File: config.mk
export PLATFORM = asap7
export DESIGN_NAME = crack_dispatch
export DESIGN_NICKNAME = d
export VERILOG_FILES = /design/src/rtl/crack_dispatch.sv
export SDC_FILE = /design/constraint.sdc
export NUM_CORES = 1
export LEC_CHECK = 0
export ABC_AREA = 1
export BUFFER_PORTS_ARGS = -buffer_cell BUFx2_ASAP7_75t_R
export CORE_ASPECT_RATIO = 1.1
export CORE_UTILIZATION = 40
export CORNER = WC
export CTS_CLUSTER_SIZE = 14
export DETAILED_ROUTE_END_ITERATION = 6
export PLACE_DENSITY = 0.59
export SLEW_MARGIN = 30
export SYNTH_ARGS = -nofsm -noshare
export SYNTH_HDL_FRONTEND = slang
export SYNTH_SLANG_ARGS = --single-unit
File: constraint.sdc
# times in ps, capacitances in fF
create_clock -name clk -period 1570 [get_ports clk]
set_clock_uncertainty 10 [all_clocks]
set_input_delay 471 -clock clk [delete_from_list [all_inputs] [get_ports clk]]
set_output_delay 471 -clock clk [all_outputs]
set_load 0.5 [all_outputs]
File: src/rtl/crack_dispatch.sv
// rtl/crack_dispatch.sv - dispatches NUM_CORES interleaved crack cores and reports the first winner
// Optional cycle counter: define CRACK_DISPATCH_PERF_EN.
module crack_dispatch #(
    parameter int NUM_CORES  = 2,
    parameter int RST_CYCLES = 2
) (
    input  logic                      clk,
    input  logic                      rst,
    input  logic                      en,
    output logic                      rdy,
    input  logic [23:0]               base_key,
    output logic [23:0]               key,
    output logic                      key_valid,
    output logic [31:0]               cycle_count,
    output logic                      core_rst_n,
    output logic [NUM_CORES-1:0]      core_en,
    output logic [24*NUM_CORES-1:0]   core_key_start,
    input  logic [NUM_CORES-1:0]      core_rdy,
    input  logic [24*NUM_CORES-1:0]   core_key,
    input  logic [NUM_CORES-1:0]      core_key_valid
);

    typedef enum logic [2:0] {IDLE, CORE_RST, LAUNCH, RUN, ABORT, FINISH} state_t;

    state_t                    state_q, state_d;
    logic [31:0]               rst_cnt_q, rst_cnt_d;
    logic                      rdy_q, rdy_d;
    logic [23:0]               key_q, key_d;
    logic                      key_valid_q, key_valid_d;
    logic [24*NUM_CORES-1:0]   key_start_q, key_start_d;
    logic [NUM_CORES-1:0]      run_q, run_d;
    logic [NUM_CORES-1:0]      done_q, done_d;
    logic [23:0]               win_key_q, win_key_d;
    logic                      found_q, found_d;
    logic                      core_rst_n_q, core_rst_n_d;
    logic                      win;
    logic [23:0]               win_key_sel;

    always_comb begin
        state_d     = state_q;
        rst_cnt_d   = rst_cnt_q;
        rdy_d       = rdy_q;
        key_d       = key_q;
        key_valid_d = key_valid_q;
        key_start_d = key_start_q;
        run_d       = run_q;
        done_d      = done_q;
        win_key_d   = win_key_q;
        found_d     = found_q;
        win         = 1'b0;
        win_key_sel = 24'h0;
        case (state_q)
            IDLE: begin
                if (en) begin
                    for (int i = 0; i < NUM_CORES; i++)
                        key_start_d[24*i +: 24] = base_key + 24'(i);
                    key_valid_d = 1'b0;
                    rdy_d       = 1'b0;
                    rst_cnt_d   = 32'd0;
                    state_d     = CORE_RST;
                end
            end
            CORE_RST: begin
                if (rst_cnt_q == 32'(RST_CYCLES - 1)) begin
                    rst_cnt_d = 32'd0;
                    state_d   = LAUNCH;
                end else begin
                    rst_cnt_d = rst_cnt_q + 32'd1;
                end
            end
            LAUNCH: begin
                run_d     = '0;
                done_d    = '0;
                found_d   = 1'b0;
                win_key_d = 24'h0;
                state_d   = RUN;
            end
            RUN: begin
                // Descending scan so the lowest-index simultaneous winner is kept.
                for (int i = NUM_CORES - 1; i >= 0; i--) begin
                    if (!run_q[i] && !core_rdy[i])
                        run_d[i] = 1'b1;
                    if (run_q[i] && core_rdy[i] && !done_q[i]) begin
                        done_d[i] = 1'b1;
                        if (core_key_valid[i]) begin
                            win         = 1'b1;
                            win_key_sel = core_key[24*i +: 24];
                        end
                    end
                end
                if (win) begin
                    win_key_d = win_key_sel;
                    found_d   = 1'b1;
                    rst_cnt_d = 32'd0;
                    state_d   = ABORT;
                end else if (&done_d) begin
                    state_d = FINISH;
                end
            end
            ABORT: begin
                if (rst_cnt_q == 32'(RST_CYCLES - 1)) begin
                    rst_cnt_d = 32'd0;
                    state_d   = FINISH;
                end else begin
                    rst_cnt_d = rst_cnt_q + 32'd1;
                end
            end
            FINISH: begin
                key_d       = found_q ? win_key_q : 24'h0;
                key_valid_d = found_q;
                rdy_d       = 1'b1;
                state_d     = IDLE;
            end
            default: state_d = IDLE;
        endcase
        core_rst_n_d = !(state_d == CORE_RST || state_d == ABORT);
    end

    always_ff @(posedge clk or posedge rst) begin
        if (rst) begin
            state_q      <= IDLE;
            rst_cnt_q    <= 32'd0;
            rdy_q        <= 1'b1;
            key_q        <= 24'h0;
            key_valid_q  <= 1'b0;
            key_start_q  <= '0;
            run_q        <= '0;
            done_q       <= '0;
            win_key_q    <= 24'h0;
            found_q      <= 1'b0;
            core_rst_n_q <= 1'b0;
        end else begin
            state_q      <= state_d;
            rst_cnt_q    <= rst_cnt_d;
            rdy_q        <= rdy_d;
            key_q        <= key_d;
            key_valid_q  <= key_valid_d;
            key_start_q  <= key_start_d;
            run_q        <= run_d;
            done_q       <= done_d;
            win_key_q    <= win_key_d;
            found_q      <= found_d;
            core_rst_n_q <= core_rst_n_d;
        end
    end

`ifdef CRACK_DISPATCH_PERF_EN
    logic [31:0] cycle_count_q, cycle_count_d;

    always_comb begin
        cycle_count_d = cycle_count_q;
        if (state_q == IDLE && en)
            cycle_count_d = 32'd0;
        else if (!rdy_q && cycle_count_q != 32'hFFFF_FFFF)
            cycle_count_d = cycle_count_q + 32'd1;
    end

    always_ff @(posedge clk or posedge rst) begin
        if (rst)
            cycle_count_q <= 32'd0;
        else
            cycle_count_q <= cycle_count_d;
    end

    assign cycle_count = cycle_count_q;
`else
    assign cycle_count = 32'd0;
`endif

    assign rdy            = rdy_q;
    assign key            = key_q;
    assign key_valid      = key_valid_q;
    assign core_rst_n     = core_rst_n_q;
    assign core_key_start = key_start_q;
    assign core_en        = (state_q == LAUNCH) ? {NUM_CORES{1'b1}} : {NUM_CORES{1'b0}};

endmodule

Word-level counts from Yosys, hierarchy flattened
Cells that the tools add are included.
{"block": "totals", "reg_bits": 139, "inputBits": 79, "word_cells": 88}
{"block": "classes", "add_sub_neg": 2, "eq_ne": 12, "n_mux": 36, "n_reduce_logical": 26}
{"cell": "2-to-1 mux 24 bit", "count": 6}
{"cell": "2-to-1 mux 32 bit", "count": 3}
{"cell": "one-hot mux 32 bit (3 select lines)", "count": 1}
{"cell": "one-hot mux 24 bit (2 select lines)", "count": 1}
{"cell": "adder 32 x 1 -> 32 bit (second input constant)", "count": 1}
{"cell": "== test 32 x 1 -> 1 bit (second input constant)", "count": 1}
{"cell": "adder 24 x 1 -> 24 bit (second input constant)", "count": 1}
{"cell": "2-to-1 mux 3 bit", "count": 5}
{"cell": "one-hot mux 3 bit (5 select lines)", "count": 1}
{"cell": "2-to-1 mux 1 bit", "count": 13}
{"cell": "AND reduction 2 bit", "count": 6}
{"cell": "== test 3 bit (second input constant)", "count": 3}
{"cell": "!= test 2 bit (second input constant)", "count": 4}
{"cell": "one-hot mux 2 bit (2 select lines)", "count": 2}
{"cell": "zero test 1 bit", "count": 7}
{"cell": "== test 3 x 1 -> 1 bit (second input constant)", "count": 2}
{"cell": "== test 3 x 2 -> 1 bit (second input constant)", "count": 2}
{"cell": "logical AND 1 bit", "count": 6}
{"cell": "one-hot mux 1 bit (2 select lines)", "count": 3}
{"cell": "nonzero test 2 bit", "count": 2}
{"cell": "zero test 3 bit", "count": 1}
{"cell": "AND reduction 3 bit", "count": 1}
{"cell": "nonzero test 3 bit", "count": 1}
{"cell": "2-to-1 mux 2 bit", "count": 1}
{"cell": "2 further kinds", "count": 2}

Logic depth before layout (Yosys ltp)
Gate-level depths: netlist of run 1.
{"block": "logic_depth", "ltp_word": 11, "depth_mapped": 11}

Worst setup path before layout of run 1
OpenSTA, ideal clock, no wires.
{"block": "synth_timing", "kind": "input to register", "startpoint": "input port core_rdy[0]", "endpoint": "register rst_cnt_q[21]", "setup_ps": 35.5, "t_arrival_ps": 800.5, "required_time_ps": 1524.5, "setup_slack_ps": 723.9, "cell_stages": 11, "path_cell_list": "INVx1 > NOR2x2 > NAND2x1 > NAND2x1 > OAI21x1 > BUFx6f > NOR2x2 > NAND2x2 > NOR2x1 > NAND2x1 > AND3x2"}
{"block": "synth_via", "elab_chain_cells": 6}
{"item": "start, declared", "line": "18", "rtl": "input logic [NUM_CORES-1:0] core_rdy,"}
{"item": "logical AND 1 bit (2 in a row)", "line": "83", "rtl": "if (run_q[i] && core_rdy[i] && !done_q[i]) begin"}
{"item": "2-to-1 mux 1 bit", "line": "83"}
{"item": "2-to-1 mux 1 bit", "line": "52", "rtl": "case (state_q)"}
{"item": "!= test 2 bit (no line)"}
{"item": "AND reduction 3 bit (no line)"}
{"item": "end signal, assigned", "line": "134", "rtl": "rst_cnt_q <= rst_cnt_d;"}
{"item": "end, declared", "line": "26", "rtl": "logic [31:0] rst_cnt_q, rst_cnt_d;"}
Every way passes these cells. The select of a mux whose other input is x is not followed.
A chain may end at the register's enable or synchronous reset.

Worst setup path in the final report of run 1
{"block": "layout_timing", "startpoint": "input port core_rdy[0]", "endpoint": "register rst_cnt_q[17]"}
Same word-level chain as after synthesis.

==> impl.org, run 1 <==
** Route
- DR WL/cell :: 1.97 µm
- Total number of vias :: a little under 9,000
- Detailed-route vias per instance :: 6.56
- TritonRoute pass-1 iters :: 4
- Detail Route Antenna Nets :: 0
- Final WL :: around 2.6 mm
- The detailed router finished its first iteration with between 150 and 200 violations.
- DRC errors left :: 0

** Timing
- Final Hold Vio Count :: 0
- Final critical path time including I/O delays and setup :: around 1000 ps
- Pins over their slew limit :: 0
- After routing, the total negative slack on setup checks comes to 0 ps.
- Fmax :: 1030 MHz
- Worst-case headroom to the max-slew limit :: approximately 37%
- On the final layout, the worst hold slack is 71.7 ps.
- At the pin with the least slew margin, the transition time is 203 ps.
- Final setup violation count :: 0
- Final critical-path share of the clock period :: between 60% and 70%
- Setup repair after global routing left no endpoint under its margin.

** Critical path
- Of all nets on the critical path, the largest fanout is 30.
- Cell occurring most often along the worst timing path :: NAND2x1_ASAP7_75t_R
- Arrival time worst endpoint :: approximately 1000 ps
- R2R depth :: 9
- Crit path max-delay cell type :: NAND2x1_ASAP7_75t_R
- Type of the setup path with the least slack :: in -> reg
- For this run, the slowest stage of the critical path takes between 100 and 150 ps.
- STA classifies the critical path endpoint as a flop.
- Crit. Startpoint :: core_rdy[0]
- Data on the critical path is required at its endpoint by around 1600 ps.
- The startpoint identified for the worst register-to-register timing path is done_q[0]$_DFFE_PP0P_.
- Category of the worst setup path launch point :: input port
- The signal on the critical path passes through BUFx2 > INVx1 > NOR2x2 > NAND2x1 > NAND2x1 > OAI21x1 > BUFx3 > INVx2 > NAND2x1 > OAI21x1 > AOI21x1.
- Setup slack of the worst register-to-register path :: roughly 870 ps
- The endpoint identified for the worst register-to-register timing path is rst_cnt_q[17]$_DFFE_PP0P_.

** Synthesis
- Portion of the post-synthesis area used by sequential elements :: ~44%
- Of all cell types, the one taking the most synthesized area is DFFASRHQNx1_ASAP7_75t_R.
- The number of different library cells used by synthesis comes to 34.
- Synth Area per Inst :: 0.133 µm²
- Cell types occupying the most area after synthesis :: DFFASRHQNx1_ASAP7_75t_R 44%, NOR2x1_ASAP7_75t_R 6.4%, INVx1_ASAP7_75t_R 6.0%
- In this run the cell area of the synthesized design comes to about 120 µm².
- Synthesis produced a netlist whose cell count is a little under 900.
- In this run, synthesis produced a sequential element count of about 140.
- Count of yosys warnings during synthesis :: 1
- The share of synthesized area in the top cell type comes to between 40% and 50%.

** Min path
- Counting instances, the worst hold path has a depth of 1.
- The path with the worst hold slack has its endpoint at core_key_start[28]$_DFFE_PP0P_.
- The worst hold path begins at core_key_start[28]$_DFFE_PP0P_.
- Worst hold path class :: reg -> reg

** Place
- At the end of routability-driven placement, the weighted congestion stood at roughly 0.58.
- Port buffering added approximately 160 buffers.
- The wire-length estimate of the detail-placed layout is ~2 mm.

** Global routing
- Entering global routing, the biggest net connects 64 pins.
- For this run, the total global-route usage over all layers was measured as 8.49%.
- The via count of the first global-routing pass was between 7,000 and 8,000.
- GRT overflow :: 0
- The first global-routing pass estimated ~4.1 mm of wire.

** Cells and area
- The area growth from synthesis to layout is 20.0%.
- Fraction of layout instances using a drive strength above 1 :: a little under a quarter
- The net count of the finished layout is approximately 1,300.
- 0 antenna diodes ended up in the layout.

** Pwr
- Power density normalized to cell area :: roughly 2400 mW/mm²
- LEAKAGE :: 1350 nW
- The worst-case IR drop observed on VDD is 0.00118 V.

** Clock tree
- Count of instances resized after the clock tree is built :: 0
- CTS max path bufs :: 2
- Number of sinks handled by clock tree synthesis :: 139
- Counting the buffers created by CTS gives 17.
- Clock-pin slew was measured on the worst setup and hold paths at 24 ps.
- Buffer type at the clock tree root :: BUFx4_ASAP7_75t_R
- Hold repair after CTS inserted 0 buffers.
- Buffer count from post-CTS setup fixing :: 0
- The H-tree was split into 4 levels.
- TritonCTS built the clock tree.
- Clk Latency, worst-skew pair :: 125 ps

** Floorplanning
- Number of top-level pins :: 188
- Die extent in y :: about 20 µm
- The initialized floorplan defines 66 standard-cell rows.
- The total area inside the core boundary comes to a little under 300 µm².
- From left edge to right edge, the die measures approximately 18 µm.
- The floorplan step defined a die boundary enclosing roughly 370 µm².
- For this configuration, the core starts out at a cell density of approximately 40%.

** Job
- Across the run, the number of max-cap violations was 0.

** Status
- Run status :: finished clean
[logic make-up after synthesis]
group | count (synthesis) | share of synthesized area (%)
other | 2 | 0.0737
flip-flops | 139 | 44.4
AND/OR/NAND/NOR | 297 | 24.4
AO/OA/AOI/OAI | 205 | 19.3
XOR/XNOR | 7 | 0.946
buffers and inverters | 242 | 10.9
[synthesized netlist by cell type]
library cell / count
AND4x1_ASAP7_75t_R: 14
BUFx6f_ASAP7_75t_R: 1
AO22x1_ASAP7_75t_R: 48
AOI211x1_ASAP7_75t_R: 2
AO32x1_ASAP7_75t_R: 26
OA21x2_ASAP7_75t_R: 11
TIELOx1_ASAP7_75t_R: 1
NOR2x2_ASAP7_75t_R: 3
BUFx3_ASAP7_75t_R: 3
TIEHIx1_ASAP7_75t_R: 1
AOI221x1_ASAP7_75t_R: 1
OAI21x1_ASAP7_75t_R: 30
AND3x2_ASAP7_75t_R: 1
INVx2_ASAP7_75t_R: 6
AOI21x1_ASAP7_75t_R: 17
AOI22x1_ASAP7_75t_R: 1
OR3x1_ASAP7_75t_R: 13
AND2x2_ASAP7_75t_R: 47
AND3x1_ASAP7_75t_R: 31
INVx1_ASAP7_75t_R: 163
AO21x1_ASAP7_75t_R: 62
NOR2x1_ASAP7_75t_R: 87
NAND2x2_ASAP7_75t_R: 1
NOR3x1_ASAP7_75t_R: 15
NAND3x1_ASAP7_75t_R: 18
NAND2x1_ASAP7_75t_R: 64
OR2x2_ASAP7_75t_R: 1
XOR2x2_ASAP7_75t_R: 5
DFFASRHQNx1_ASAP7_75t_R: 139
AND5x1_ASAP7_75t_R: 2
OA211x2_ASAP7_75t_R: 5
BUFx2_ASAP7_75t_R: 69
XNOR2x2_ASAP7_75t_R: 2
OAI22x1_ASAP7_75t_R: 2
[how the worst max path moves through the flow]
stage	to	slack, ps
after global routing	rst_cnt_q[17]$_DFFE_PP0P_	575
after floorplan	rdy$_DFFE_PP1P_	244
after detailed placement	rst_cnt_q[17]$_DFFE_PP0P_	479
after CTS	rst_cnt_q[17]$_DFFE_PP0P_	603
after global placement	rst_cnt_q[17]$_DFFE_PP0P_	488
final	rst_cnt_q[17]$_DFFE_PP0P_	596
[cells in the final DEF, fill, tap and decap left out, types with 3 or more instances in the layout]
master	count
AND2x2_ASAP7_75t_R	47
AND3x1_ASAP7_75t_R	31
AND4x1_ASAP7_75t_R	14
AO21x1_ASAP7_75t_R	62
AO22x1_ASAP7_75t_R	48
AO32x1_ASAP7_75t_R	26
AOI21x1_ASAP7_75t_R	17
BUFx10_ASAP7_75t_R	17
BUFx2_ASAP7_75t_R	158
BUFx3_ASAP7_75t_R	7
BUFx8_ASAP7_75t_R	3
DFFASRHQNx1_ASAP7_75t_R	139
INVx1_ASAP7_75t_R	161
INVx2_ASAP7_75t_R	7
INVx3_ASAP7_75t_R	4
INVx4_ASAP7_75t_R	4
NAND2x1_ASAP7_75t_R	64
NAND3x1_ASAP7_75t_R	18
NOR2x1_ASAP7_75t_R	87
NOR2x2_ASAP7_75t_R	3
NOR3x1_ASAP7_75t_R	15
OA211x2_ASAP7_75t_R	5
OA21x2_ASAP7_75t_R	11
OAI21x1_ASAP7_75t_R	30
OR3x1_ASAP7_75t_R	13
TIEHIx1_ASAP7_75t_R	139
TIELOx1_ASAP7_75t_R	32
XOR2x2_ASAP7_75t_R	5
[through the flow]
| stage | power (mW) | util (%) | cells | cell area (µm²) | worst slack [ps] |
|---|---|---|---|---|---|
| floorplan | 0.231 | - | 1061 | 126 | 244 |
| global placement | 0.264 | 46.8 | 1281 | 136 | 488 |
| CTS | 0.344 | 48.8 | 1319 | 142 | 603 |
| detailed placement | 0.266 | 47.1 | 1288 | 137 | 479 |
| global route | 0.356 | 48.8 | 1319 | 142 | 575 |
| finish | 0.341 | 48.8 | 1319 | 142 | 596 |
[critical path: cells and delay by family]
| family | cells | cell delay [ps] |
|---|---|---|
| AO/OA/AOI/OAI | 3 | 88 |
| buffers and inverters | 4 | 240 |
| AND/OR/NAND/NOR | 4 | 232 |
[state kept, by name, indices dropped and copies added, names as in the netlist]
register and flops:
core_key_start 48, rst_cnt_q 32, key 24, win_key_q 24, state_q 3, done_q 2
run_q 2, core_rst_n 1, found_q 1, key_valid 1, rdy 1
[metal layers]
layer	part of all wire (%)	wire, µm	track usage, %
M2	39	1000	19.6
M3	48	1250	16.7
M4	7.1	184	2.00
M5	5.9	153	3.46
M6	0	0	0
M7	0	0	0
[power breakdown]
group / switching, mW / leakage [nW] / internal (mW) / total (mW)
combinational: 0.0831 / 970 / 0.0634 / 0.147
sequential: 0.0129 / 286 / 0.103 / 0.116
clock: 0.0330 / 96.7 / 0.0448 / 0.0779
[cell type report]
type	instances	area [µm²]
clock inverters	9	0.758
clock buffers	22	4.17
fillers	1624	149
tie cells	171	7.48
repair buffers	168	12.9
flip-flops and latches	139	52.7
inverters	169	7.54
multi-input cells	509	53.0
well taps	132	3.85
Note: power is estimated with default switching activity, not from simulation.
==> inputs of run 2 (changes only) <==
--- a/config.mk
+++ b/config.mk
@@ -5,7 +5,7 @@
 export SDC_FILE = /design/constraint.sdc
 export NUM_CORES = 1
 export LEC_CHECK = 0
-export ABC_AREA = 1
+export ABC_AREA = 0
 export BUFFER_PORTS_ARGS = -buffer_cell BUFx2_ASAP7_75t_R
 export CORE_ASPECT_RATIO = 1.1
 export CORE_UTILIZATION = 40
==> constraint.sdc (replaced) <==
# times in ps, capacitances in fF
create_clock -name clk -period 980 [get_ports clk]
set_clock_uncertainty 10 [all_clocks]
set_input_delay 294 -clock clk [delete_from_list [all_inputs] [get_ports clk]]
set_output_delay 294 -clock clk [all_outputs]
set_load 0.5 [all_outputs]
==> run 2 against run 1 <==
Clock power up 57%. Synthesized cell count is 13% lower. Largest power group unchanged. Sequential share of layout area grew 3.4 points. Total power is 60% higher.
==> impl.org, run 2 <==
** Critical path
- The worst setup path is launched from a flop.
- Data on the critical path arrives at its endpoint at roughly 450 ps.
- Along the worst path, the maximum fanout reaches 7.
- Type of the setup path with the least slack :: reg -> out
- STA classifies the critical path endpoint as a primary output.
- R2R depth :: 6
- For the worst setup path, the data required time is 676 ps.

** Cells and area
- Most frequent cells in the layout :: 161 x BUFx2_ASAP7_75t_R, 139 x DFFASRHQNx1_ASAP7_75t_R, 139 x TIEHIx1_ASAP7_75t_R
- Synthesis-to-finish area growth :: 19.8%
- Max FFs per register :: 48
- Commonest non-fill, non-tap cell in the layout :: BUFx2_ASAP7_75t_R
- Fillers :: between 1,000 and 1,500
- Antenna diodes :: 0
- Nets :: approximately 1,100
- Fraction of layout instances using a drive strength above 1 :: between 30% and 40%

** Timing
- Pins over their slew limit :: 0
- Setup repair after global routing left no endpoint under its margin.
- Worst-case headroom to the max-slew limit :: a little under two fifths
- Setup tns final :: 0 ps
- Final Hold Vio Count :: 0
- The routed design could run at a clock period as short as 755 ps.
- Final setup violation count :: 0
- For the pin with the worst max-slew slack, the measured transition is 199 ps.
- Fmax :: approximately 1300 MHz
- The worst path uses 77.0% of the clock period.
- Across all setup checks in the final design, the least slack found is 225 ps.

** Route
- Total number of vias :: approximately 7,600
- For this block, the routed nets add up to 2.24 mm of wire.
- Count of routing violations after the opening detailed-route iteration :: between 150 and 200
- Detail Route Antenna Nets :: 0
- DR WL/cell :: 1.92 µm
- In the routed layout, each cell is associated on average with a via count of approximately 6.5.
- TritonRoute pass-1 iters :: 3
- DRC errors left :: 0

** Synthesis
- Number of cells produced by synthesis :: roughly 780
- In the post-synthesis netlist, the cell with the most instances is DFFASRHQNx1_ASAP7_75t_R.
- Cell types occupying the most area after synthesis :: DFFASRHQNx1_ASAP7_75t_R 48%, BUFx2_ASAP7_75t_R 7.0%, OA21x2_ASAP7_75t_R 5.4%
- For this run, the register share of the synthesized area comes to 48.4%.
- Commonest register cell after synthesis :: DFFASRHQNx1_ASAP7_75t_R
- The number of different library cells used by synthesis comes to 30.
- Post-synth ARST share :: 100%
- By count the netlist is led by 139 x DFFASRHQNx1_ASAP7_75t_R, 120 x INVx1_ASAP7_75t_R, 104 x BUFx2_ASAP7_75t_R, 58 x OA21x2_ASAP7_75t_R, 48 x OR3x1_ASAP7_75t_R.
- For this run, the number of Yosys warnings is 1.
- Post-synth top area share :: a little under 50%
- Yosys reg bits :: roughly 140
- The mapped netlist covers about 110 µm².
- Cell type contributing the most total cell area after synthesis :: DFFASRHQNx1_ASAP7_75t_R
- Each instance of the synthesized netlist takes up on average between 0.1 and 0.15 µm².

** Min path
- Worst hold path class :: reg -> reg
- Number of cells on the worst hold path :: 1

** Place
- The congestion estimate from routability-driven global placement came to roughly 0.54.
- The HPWL after detailed placement is 1.66 mm.
- During placement, the flow inserted port buffers numbering between 150 and 200.
- Worst-case setup slack after placement :: roughly 220 ps

** Floorplanning
- Die extent in x :: approximately 18 µm
- The floorplan step set the die height to 19.3 µm.
- Die Area :: 342 µm²
- Placement Rows :: between 60 and 70
- Initial Utilization :: 40.9%
- Number of top-level pins :: approximately 190
- Core footprint :: 266 µm²

** Clock tree
- For the worst-skew pair, the clock arrives at the later sink with an insertion delay of 126 ps.
- In this run the number of H-tree levels came out at 4.
- Once the clock tree was built, the resizer swapped 0 gates to a different size.
- The longest clock path from root to sink contains 2 buffers.
- Clock-pin slew on the worst setup and hold paths :: approximately 23 ps
- Number of sinks handled by clock tree synthesis :: between 100 and 150
- The tree is rooted in a BUFx4_ASAP7_75t_R.
- TritonCTS created 17 clock buffers.
- Buffer count from post-CTS setup fixing :: 0
- TritonCTS built the clock tree.
- Post-CTS Hold Fix Bufs :: 0

** Global routing
- Global routing used 3.12% of the available M4 tracks.
- M2 is the most crowded layer.
- Global routing used between 10 and 15% of the available M3 tracks.
- Via count of the first global-routing pass :: ~7,000
- Summed over all layers, the global routing overflow is 0.
- For this run, the total global-route usage over all layers was measured as 7.98%.
- Entering global routing, the biggest net connects 72 pins.
- M2 Resource Use GR :: between 10% and 20%
- The first global-routing pass estimated 3.53 mm of wire.

** Pwr
- Power spread over the standard cell area amounts to about 4200 mW/mm².
- LEAKAGE :: about 1300 nW
- Across the VDD grid, the largest voltage drop is 0.00182 V.

** Job
- Max_cap viols :: 0

** Status
- Run status :: finished clean
-- run 2: changes by cell type after synthesis, moves of 32 or more --
| cell | previous run | this run |
|---|---|---|
| AO21x1_ASAP7_75t_R | 62 | 9 |
| NAND2x1_ASAP7_75t_R | 64 | 32 |
| BUFx2_ASAP7_75t_R | 69 | 104 |
| NOR2x1_ASAP7_75t_R | 87 | 12 |
| AND2x2_ASAP7_75t_R | 47 | 13 |
| INVx1_ASAP7_75t_R | 163 | 120 |
| OR3x1_ASAP7_75t_R | 13 | 48 |
| OA21x2_ASAP7_75t_R | 11 | 58 |
-- run 2: worst max-delay path, cell delays in order (launching register included) --
cell	delay [ps]
DFFASRHQNx1_ASAP7_75t_R	128
INVx1_ASAP7_75t_R	56
AND3x1_ASAP7_75t_R	90
BUFx2_ASAP7_75t_R	50
-- run 2: logic make-up after synthesis --
family | synth area share, %
xor gates and xnor gates | 3.39
buffers and inverters | 12.0
other | 0.0803
AOI/OAI and AO/OA | 18.8
and+or+nand+nor | 17.4
DFF | 48.4
-- run 2: stage by stage --
stage                     utilization (%)  cells  total power [mW]  cell area (µm²)  hold WS, ps
after floorplan                         -    945             0.383              116         69.1
after global placement               46.6   1127             0.423              124         71.4
after detailed placement             46.9   1133             0.428              125         72.1
after CTS                            48.7   1164             0.549              130         72.0
after global routing                 49.0   1168             0.570              131         74.0
final                                49.0   1168             0.545              131         71.2
-- run 2: final timing paths --
path                                                        to  slack, ps                     start
worst max-delay path                                core_en[1]        225      state_q[1]$_DFF_PP0_
worst min-delay path                       key[23]$_DFFE_PP0P_         71       key[23]$_DFFE_PP0P_
worst max register to register       rst_cnt_q[13]$_DFFE_PP0P_        353  rst_cnt_q[2]$_DFFE_PP0P_
worst min register to register             key[23]$_DFFE_PP0P_         71       key[23]$_DFFE_PP0P_
max in group asynchronous            rst_cnt_q[22]$_DFFE_PP0P_        598                       rst
min in group asynchronous       core_key_start[39]$_DFFE_PP0P_        171                       rst
-- run 2: routing by layer --
metal,share of wire [%],routed length [µm]
M4,8.8,196
M7,0,0
M6,0,0
M3,46,1020
M2,41,907
M5,4.9,110
-- run 2: area by class of cell --
class	instances	area (µm²)	area share, %
Clock buffer	21	3.97	3.04
Clock inverter	10	0.816	0.626
Inverter	120	5.31	4.07
Multi-Input combinational cell	409	43.1	33.0
Sequential cell	139	52.7	40.4
Tap cell	126	3.67	2.82
Tie cell	171	7.48	5.73
Timing Repair Buffer	172	13.5	10.4
-- run 2: where the power goes --
| group | switching [mW] | internal [mW] |
|---|---|---|
| combinational | 0.107 | 0.109 |
| clock | 0.0527 | 0.0687 |
| sequential | 0.0283 | 0.178 |
| total | 0.188 | 0.356 |
